===== src/rtl/dtack_generator.sv =====
// ---------------------------------------------------------------------------
// dtack_generator
//   Generates the 68k DTACK_L / BERR_L handshake for every bus cycle.
//   On-chip ROM, on-chip RAM and IO/graphics accesses are acknowledged after
//   a fixed number of wait states. DRAM and CAN accesses wait for the
//   controller's own acknowledge. A cycle that is never acknowledged ends in
//   a bus error after TIMEOUT clocks.
//
// Parameters
//   ROM_WAIT   wait states for on-chip ROM
//   RAM_WAIT   wait states for on-chip RAM
//   IO_WAIT    wait states for IO and graphics
//   TIMEOUT    clocks without acknowledge before BERR_L (1..255)
//
// Ports
//   Clock                 system clock, rising edge
//   Reset_L               asynchronous reset, active low
//   AS_L, UDS_L, LDS_L    68k address / data strobes, active low
//   OnChipRomSelect_H     decoder select, on-chip ROM
//   OnChipRamSelect_H     decoder select, on-chip RAM
//   IOSelect_H            decoder select, IO
//   DramSelect_H          decoder select, DRAM
//   CanBusSelect_H        decoder select, CAN controller
//   GraphicsCS_L          decoder select, graphics, active low
//   DramDtack_L           acknowledge from the DRAM controller
//   CanBusDtack_L         acknowledge from the CAN controller
//   DTACK_L               registered data transfer acknowledge to the CPU
//   BERR_L                registered bus error to the CPU
// ---------------------------------------------------------------------------
module dtack_generator #(
    parameter int unsigned ROM_WAIT = 1,
    parameter int unsigned RAM_WAIT = 0,
    parameter int unsigned IO_WAIT  = 2,
    parameter int unsigned TIMEOUT  = 200
) (
    input  logic Clock,
    input  logic Reset_L,
    input  logic AS_L,
    input  logic UDS_L,
    input  logic LDS_L,
    input  logic OnChipRomSelect_H,
    input  logic OnChipRamSelect_H,
    input  logic IOSelect_H,
    input  logic DramSelect_H,
    input  logic CanBusSelect_H,
    input  logic GraphicsCS_L,
    input  logic DramDtack_L,
    input  logic CanBusDtack_L,
    output logic DTACK_L,
    output logic BERR_L
);

    localparam logic [7:0] ROM_LOAD  = 8'(ROM_WAIT);
    localparam logic [7:0] RAM_LOAD  = 8'(RAM_WAIT);
    localparam logic [7:0] IO_LOAD   = 8'(IO_WAIT);
    localparam logic [7:0] TMO_LIMIT = 8'(TIMEOUT);

    typedef enum logic [2:0] {
        IDLE,
        COUNT,
        EXTWAIT,
        ACK,
        ERR
    } state_t;

    // External acknowledge source latched at cycle start.
    typedef enum logic [1:0] {
        SRC_NONE,
        SRC_CAN,
        SRC_DRAM
    } src_t;

    state_t     state, state_next;
    src_t       src, src_next;
    logic [7:0] wait_cnt, wait_next;
    logic [7:0] tmo_cnt, tmo_next;
    logic [7:0] tmo_inc;
    logic       cycle_start;
    logic       ext_ack;

    assign cycle_start = !AS_L && (!UDS_L || !LDS_L);
    assign tmo_inc     = tmo_cnt + 8'd1;

    // Only the acknowledge of the source chosen at cycle start counts.
    assign ext_ack = ((src == SRC_CAN)  && !CanBusDtack_L) ||
                     ((src == SRC_DRAM) && !DramDtack_L);

    always_comb begin
        state_next = state;
        src_next   = src;
        wait_next  = wait_cnt;
        tmo_next   = tmo_cnt;

        case (state)
            IDLE: begin
                if (cycle_start) begin
                    wait_next = '0;
                    tmo_next  = '0;
                    src_next  = SRC_NONE;
                    if (OnChipRomSelect_H) begin
                        wait_next  = ROM_LOAD;
                        state_next = COUNT;
                    end else if (OnChipRamSelect_H) begin
                        wait_next  = RAM_LOAD;
                        state_next = COUNT;
                    end else if (IOSelect_H || !GraphicsCS_L) begin
                        wait_next  = IO_LOAD;
                        state_next = COUNT;
                    end else if (CanBusSelect_H) begin
                        src_next   = SRC_CAN;
                        state_next = EXTWAIT;
                    end else if (DramSelect_H) begin
                        src_next   = SRC_DRAM;
                        state_next = EXTWAIT;
                    end else begin
                        // Unmapped: nothing will acknowledge, only the timeout ends it.
                        state_next = EXTWAIT;
                    end
                end
            end

            COUNT: begin
                if (AS_L) begin
                    state_next = IDLE;
                end else if (wait_cnt == '0) begin
                    state_next = ACK;
                end else begin
                    wait_next = wait_cnt - 8'd1;
                end
            end

            EXTWAIT: begin
                // Abort beats acknowledge; acknowledge beats timeout.
                if (AS_L) begin
                    state_next = IDLE;
                end else if (ext_ack) begin
                    state_next = ACK;
                end else if (tmo_inc == TMO_LIMIT) begin
                    state_next = ERR;
                end else begin
                    tmo_next = tmo_inc;
                end
            end

            ACK, ERR: begin
                if (AS_L) begin
                    state_next = IDLE;
                end
            end

            default: begin
                state_next = IDLE;
            end
        endcase
    end

    always_ff @(posedge Clock or negedge Reset_L) begin
        if (!Reset_L) begin
            state    <= IDLE;
            src      <= SRC_NONE;
            wait_cnt <= '0;
            tmo_cnt  <= '0;
            DTACK_L  <= 1'b1;
            BERR_L   <= 1'b1;
        end else begin
            state    <= state_next;
            src      <= src_next;
            wait_cnt <= wait_next;
            tmo_cnt  <= tmo_next;
            // Outputs are registered from the next state so they change on
            // the same edge as the state that owns them.
            DTACK_L  <= (state_next != ACK);
            BERR_L   <= (state_next != ERR);
        end
    end

endmodule


===== config.mk =====
export PLATFORM = asap7
export DESIGN_NAME = dtack_generator
export DESIGN_NICKNAME = d
export VERILOG_FILES = /design/src/rtl/dtack_generator.sv
export SDC_FILE = /design/constraint.sdc
export NUM_CORES = 1
export LEC_CHECK = 0
export BUFFER_PORTS_ARGS = -buffer_cell BUFx2_ASAP7_75t_R
export CAP_MARGIN = 20
export CORE_MARGIN = 1
export CORE_UTILIZATION = 50
export CORNER = TC
export DETAILED_ROUTE_END_ITERATION = 8
export HOLD_SLACK_MARGIN = 15.0
export PLACE_DENSITY = 0.71
export SLEW_MARGIN = 10
export SYNTH_ARGS = -nofsm -noshare
export SYNTH_HDL_FRONTEND = slang
export SYNTH_SLANG_ARGS = --single-unit

===== constraint.sdc =====
# times in ps, capacitances in fF
create_clock -name Clock -period 720 [get_ports Clock]
set_clock_uncertainty 10 [all_clocks]
set_input_delay 36 -clock Clock [delete_from_list [all_inputs] [get_ports Clock]]
set_output_delay 36 -clock Clock [all_outputs]
set_load 2 [all_outputs]

Word-level counts from Yosys, hierarchy flattened
Cells that the tools add are included.
{"block": "classes", "add_sub_neg": 2, "multipliers": 0, "n_div": 0, "magnitude_cmp": 0, "n_eq_ne": 15, "shift": 0, "mux": 28, "n_bitwise": 0, "n_reduce_logical": 20}
{"cell": "8-bit two-way mux", "count": 7}
{"cell": "8-bit case mux with 2 select lines", "count": 2}
{"cell": "2-bit two-way mux", "count": 11}
{"cell": "3-bit two-way mux", "count": 7}
{"cell": "2-bit != test (second input constant)", "count": 6}
{"cell": "3-bit case mux with 4 select lines", "count": 1}
{"cell": "8-bit by 1-bit adder with 8-bit output (second input constant)", "count": 1}
{"cell": "8-bit equality test (second input constant)", "count": 1}
{"cell": "8-bit zero test", "count": 1}
{"cell": "8-bit by 1-bit subtractor with 8-bit output (second input constant)", "count": 1}
{"cell": "3-bit by 2-bit equality test with 1-bit output (second input constant)", "count": 2}
{"cell": "1-bit zero test", "count": 6}
{"cell": "5-bit AND reduction", "count": 1}
{"cell": "4-bit AND reduction", "count": 1}
{"cell": "2-bit nonzero test", "count": 2}
{"cell": "3-bit by 1-bit equality test with 1-bit output (second input constant)", "count": 1}
{"cell": "3-bit equality test (second input constant)", "count": 1}
{"cell": "1-bit logical AND", "count": 3}
{"cell": "3-bit zero test", "count": 1}
{"cell": "1-bit logical OR", "count": 3}
{"cell": "3-bit by 2-bit != test with 1-bit output (second input constant)", "count": 1}
{"cell": "3-bit != test (second input constant)", "count": 1}
{"cell": "2-bit by 1-bit equality test with 1-bit output (second input constant)", "count": 1}
{"cell": "2-bit equality test (second input constant)", "count": 1}
{"cell": "other kinds (2)", "count": 2}
{"block": "word_totals", "reg_bits": 23, "latchBits": 0, "ram_bits": 0, "rom_bits": 0, "input_bits": 13, "out_inout_bits": 2, "mem_count": 0}

Longest topological paths before layout
Gate-level depths: netlist of the first run.
{"block": "depth", "word_depth": 8, "depth_mapped": 7, "ltp_nobuf": 5}

Worst setup path after synthesis of the first run
No wires, ideal clock.
{"block": "synth_timing", "kind": "register -> register", "start": "reg tmo_cnt[0]", "end": "reg tmo_cnt[1]", "setup_ps": 20.5, "t_arrival_ps": 270.2, "setup_slack_ps": 419.2, "stages_incl_launch_ff": 6, "synth_period_minus_slack_ps": 300.8, "path_cell_list": "DFFASRHQNx1 > OR3x1 > OR5x1 > AND5x2 > NOR2x2 > AO221x2"}
{"block": "synth_via", "elab_chain_len": 5}
{"item": "from (decl)", "line_no": "76", "rtl": "logic [7:0] tmo_cnt, tmo_next;"}
{"item": "from (signal assigned)", "line_no": "169", "rtl": "tmo_cnt <= tmo_next;"}
{"item": "8-bit by 1-bit adder with 8-bit output (*)", "line_no": "82", "rtl": "assign tmo_inc = tmo_cnt + 8'd1;"}
{"item": "branches (longest 4 deep; another with 8-bit equality test)"}
Mark *: on every way between the ends. The select of a mux whose other input is x is not followed.
A chain may end at the register's enable or synchronous reset.

Worst setup path in the final report of the first run
{"block": "layout_timing", "start": "reg tmo_cnt[0]", "end": "reg tmo_cnt[2]"}
Same word-level chain as after synthesis.

==> reports/metrics.cfg, run 1 <==
[outcome]
status=finished clean

[global_route]
grt_pass1_vias=1478
grt_start_max_net_pins=24
grt_pass1_wl_um=609
grtUsageTotal_pct=6.89
grt_overflow_total=0

[route]
drc=0
wire_per_inst_um=1.50
firstDrtPassIters=2
drt_iter0_drc=29
vias=1508
ant_nets=0
finalWirelength_um=357
via_per_inst=6.34

[clock_tree]
clockBufferDepth=2
htree_levels=1
clk_pin_slew_worst_paths_ps=38
ctsHoldBuffers=5
root_buffer=BUFx2
postCtsResizedCells=0
clock_latency_ps=49
post-cts-setup-buffers=0
cts_tree=done
cts_buffers=3
clock-sinks=23

[timing]
final.min_clock_period_ps=322
slew-limit-headroom_pct=67.3
tightest_slew_ps=105
fmax_mhz=3100
fin_setup_tns_ps=0
hold_viol_final=0
fin_crit_sh_pct=44.8
fin_ws_ps=398
rsz0062_at_grt=false
setup_violations=0
drv_slew=0

[yosys]
syn_area_um2=20.3
synth_cells=149
ys_ff_latch=23
synth_cell_types=29
synth_warnings=1
yosysSeqAreaShare_pct=42.9
syn_area_per_cell_um2=0.137

[pwr]
p_per_area_mw_per_mm2=5760
net-switching-power_uw=59.4
p_leak_nw=16.1
internal_power_uw=80.6
pwr-share-seq_pct=36.5
power_frac_clock_pct=15.3
vdd.ir_drop.worst_v=0.00172
swShare_pct=42.4
pwr-share-comb_pct=48.2

[floorplanning]
die_w_um=8.38
coreArea_um2=39.2
start_util_pct=51.8
die_h_um=8.38
rows=23
die-area_um2=70.2
pin_count=15

[min_path]
hold_path_class=input pin to flip-flop
min_delay_path_depth=4
hold_path_end=wait_cnt[1]
worstHoldStart=OnChipRamSelect_H

[worst_setup_path]
critPathTopFamily=simple AND/OR/NAND/NOR gates
cp-startpoint=tmo_cnt[0]
critPathSlowestCell=DFFASRHQNx1
timing.rr.end=tmo_cnt[2]
max_stage_delay_ps=87
r2r-start=tmo_cnt[0]
worstPathMaxFanout=10
path_class=flip-flop to flip-flop
r2r_cells=5
path_buf_inv=0
cp_cell_sequence=OR3x1, OR5x1, AND5x2, NOR2x2, AO221x2
endpoint_kind=flip-flop
reg2reg_slack_ps=398
cp.required_ps=746
start_kind=flip-flop
cp.arrival_ps=348

[final_layout]
drive_above_1_share_pct=26.0
final_core_util_pct=61.9
num_antenna_cells=0
fill_cells=216
final_cell_mix=DFFASRHQNx1, TIEHIx1, INVx1, BUFx2, AND3x1
multi_input_area_um2=10.4
finalInstanceArea_um2=24.3
nets=206
regArea_um2=8.72
area_delta_synth_final_pct=19.5

[placement]
dp_hpwl_um=286
placed_cell_area_um2=23.4
dp_slack_ps=400
gp_congestion=0.493
portBuffers=14

[run]
maxCapViolCount=0

==> cell type report <==
| class | instances | share of cell area, % |
|---|---|---|
| tie | 23 | 4.14 |
| clock buffer | 4 | 1.74 |
| multi-input combinational | 99 | 42.6 |
| inverter | 23 | 4.14 |
| timing repair buffer | 20 | 6.00 |
| tap | 46 | 5.52 |
| sequential | 23 | 35.9 |
==> kinds of logic (layout without fill, tap and decap cells) <==
kind of cell / Yosys count / after routing / synth area share [%]
other cells: 1 / 23 / 0.215
buf+inv: 26 / 47 / 6.02
simple gates: 59 / 59 / 28.0
flops: 23 / 23 / 42.9
compound gates: 39 / 39 / 22.2
xor+xnor: 1 / 1 / 0.789
==> through the flow <==
stage          instances  power [mW]  hold slack, ps
6_report             238       0.140            16.4
5_1_grt              238       0.146            15.4
4_1_cts              237       0.140            15.4
3_5_place_dp         228       0.119            45.8
3_3_place_gp         228       0.118            45.5
2_1_floorplan        171       0.112          -0.668
==> worst max path at each step <==
stage,cells after the start,slack [ps],to
5_1_grt,5,390,tmo_cnt[2]
3_5_place_dp,5,400,tmo_cnt[6]
3_3_place_gp,5,408,tmo_cnt[1]
6_report,5,398,tmo_cnt[2]
4_1_cts,5,397,tmo_cnt[2]
2_1_floorplan,5,419,tmo_cnt[1]
==> tightest hold or removal path, cell delays in order <==
cell     delay, ps
BUFx2           15
OR4x1           14
OA211x2         23
AOI21x1          8
==> power by group through the flow <==
stage               clock [mW]  sequential, mW  combinational (mW)
CTS                     0.0218          0.0512              0.0675
detailed placement           0          0.0523              0.0668
finish                  0.0214          0.0511              0.0675
global route            0.0228          0.0521              0.0710
global placement             0          0.0519              0.0660
floorplan                    0          0.0488              0.0633
==> flip-flops by register name (all words and copies together), names as in the netlist <==
name	count
BERR_L	1
DTACK_L	1
src	2
state	3
tmo_cnt	8
wait_cnt	8
==> Yosys cell counts <==
library cell   n  area [µm²]
AND2x2         6       0.525
AND3x1        14        1.22
AND4x1         6       0.612
AND5x1         2       0.233
AND5x2         1       0.292
AO211x2        1       0.233
AO21x1        12        1.05
AO221x2        4       0.642
AO32x1         3       0.350
AOI21x1        3       0.350
AOI22x1        1       0.146
BUFx2          3       0.219
DFFASRHQNx1   23        8.72
INVx1         23        1.01
NAND2x1        9       0.787
NOR2x1         7       0.612
NOR2x2         1       0.146
NOR3x1         1       0.160
OA211x2        1       0.117
OA21x2         7       0.714
OA22x2         2       0.292
OAI21x1        4       0.467
OAI22x1        1       0.146
OR2x2          2       0.175
OR3x1          8       0.700
OR4x1          1       0.102
OR5x1          1       0.117
TIEHIx1        1      0.0437
XOR2x2         1       0.160
==> layer usage <==
layer | wire, µm | GRT usage (%) | up-vias
M7 | 0 | 0 | -
M3 | 187 | 14.7 | 94
M1 | - | - | 590
M2 | 117 | 14.8 | 808
M6 | 0 | 0 | 0
M5 | 18 | 2.96 | 0
M4 | 34 | 1.20 | 16
Note: power is estimated with default switching activity, not from simulation.
==> inputs of run 2 (changes only) <==
Clock period 720 ps to 320 ps, I/O delays scaled along.
==> reports/metrics.cfg, run 2 (synthesis results as in run 1) <==
[global_route]
use_m2_pct=15.9
grt_pass1_wl_um=671
grtUsageTotal_pct=7.54
grt_use_m4_pct=1.20
grt_use_m3_pct=16.7
grt_start_max_net_pins=24
busiest_layer=M3
grt_overflow_total=0
grt_pass1_vias=1624

[worst_setup_path]
r2r-start=tmo_cnt[2]
endpoint_kind=flip-flop
cp.required_ps=346
cp.arrival_ps=327
path_class=flip-flop to flip-flop
max_stage_delay_ps=68
critPathSlowestCell=DFFASRHQNx1
reg2reg_slack_ps=19
timing.rr.end=tmo_cnt[6]
start_kind=flip-flop
worstPathMaxFanout=10
cp_cell_sequence=OR3x1, OR5x1, AND5x2, NOR2x2, AO221x2
r2r_cells=5

[route]
firstDrtPassIters=2
ant_nets=0
drt-m2-wl_um=136
finalWirelength_um=407
vias=1691
wire_per_inst_um=1.54
drc=0
drt_iter0_drc=25
m4_length_um=35
via_per_inst=6.41
routed-wl-m3_um=217

[floorplanning]
rows=23
die_h_um=8.38
die-area_um2=70.2
pin_count=15
coreArea_um2=39.2
die_w_um=8.38
start_util_pct=51.8

[timing]
drv_slew=0
slew-limit-headroom_pct=66.9
whs_ps=17.7
setup_violations=0
tightest_slew_ps=106
rsz0062_at_grt=false
fmax_mhz=3320
final.min_clock_period_ps=301
hold_viol_final=0
fin_crit_sh_pct=94.2
fin_setup_tns_ps=0

[final_layout]
num_antenna_cells=0
drive_above_1_share_pct=34.9
largestRegisters=tmo_cnt x8, wait_cnt x8, state x3
area_delta_synth_final_pct=29.0
nets=232
finalNonFillerCells=264
layout_commonest_cell=BUFx2
final_cell_mix=BUFx2, DFFASRHQNx1, TIEHIx1, INVx1, AND3x1
fill_cells=206

[clock_tree]
clock_latency_ps=51
cts_buffers=3
clockBufferDepth=2
htree_levels=1
clock-sinks=23
cts_tree=done
root_buffer=BUFx2
clk_pin_slew_worst_paths_ps=44

[min_path]
worstHoldStart=AS_L
hold_path_class=input pin to flip-flop
min_delay_path_depth=5
hold_path_end=BERR_L

[pwr]
p_per_area_mw_per_mm2=12800
p_leak_nw=18.9
vdd.ir_drop.worst_v=0.00338
p_total_uw=336

[run]
maxCapViolCount=0

[placement]
dp_cells=238
dp_hpwl_um=304
portBuffers=14
gp_congestion=0.511

[outcome]
status=finished clean

[run 2: cell types whose count changed in the layout (fill, tap and decap cells not counted)]
cell | before | now
BUFx10 | 1 | 0
BUFx2 | 23 | 39
BUFx3 | 0 | 10
INVx4 | 0 | 1
[run 2: metrics by stage]
stage / area (µm²) / utilization (%) / setup WS [ps]
after global routing: 26.2 / 66.9 / 9.86
after detailed placement: 24.3 / 62.0 / 26.6
final: 26.2 / 66.9 / 18.6
after global placement: 24.3 / 62.0 / 32.2
after CTS: 26.2 / 66.9 / 19.5
after floorplan: 21.3 / - / 19.2
[run 2: power by group]
part | internal (mW) | switching [mW] | leakage (nW)
combinational | 0.0929 | 0.100 | 15.1
sequential | 0.0880 | 0.0158 | 3.52
clock | 0.0113 | 0.0282 | 0.307
[run 2: worst max-delay path by stage]
stage / from / slack [ps] / to
after floorplan: tmo_cnt[0] / 19 / tmo_cnt[1]
after global placement: tmo_cnt[2] / 32 / tmo_cnt[2]
after detailed placement: tmo_cnt[2] / 27 / tmo_cnt[2]
after CTS: state[2] / 19 / wait_cnt[1]
after global routing: state[2] / 10 / wait_cnt[1]
final: tmo_cnt[2] / 19 / tmo_cnt[6]
[run 2: per-layer routing]
| layer | up-vias | part of all wire, % |
|---|---|---|
| M7 | - | 0 |
| M6 | 0 | 0 |
| M5 | 0 | 4.4 |
| M4 | 18 | 8.6 |
| M3 | 110 | 53 |
| M2 | 921 | 33 |
| M1 | 642 | - |
[run 2: final cells by class]
class / count / area, µm² / area share (%)
clock inverters: 1 / 0.0875 / 0.334
tie cells: 23 / 1.01 / 3.84
clock buffers: 3 / 0.219 / 0.834
multi-input cells: 99 / 10.4 / 39.5
inverters: 23 / 1.01 / 3.84
flip-flops and latches: 23 / 8.72 / 33.2
repair buffers: 46 / 3.50 / 13.3
well taps: 46 / 1.34 / 5.11
[run 2: worst max-delay path, delay by kind of cell, from the launching register on]
family / cells / cell delay [ps]
and+or+nand+nor: 4 / 172
AOI/OAI and AO/OA: 1 / 35
DFF: 1 / 68
[run 2: what timing repair did]
action,4_1_cts,5_1_grt
setup buffers,0,0
endpoints found under the hold margin,32,0
hold buffers,22,0
endpoints found under the setup margin,0,0
resized for setup,0,0
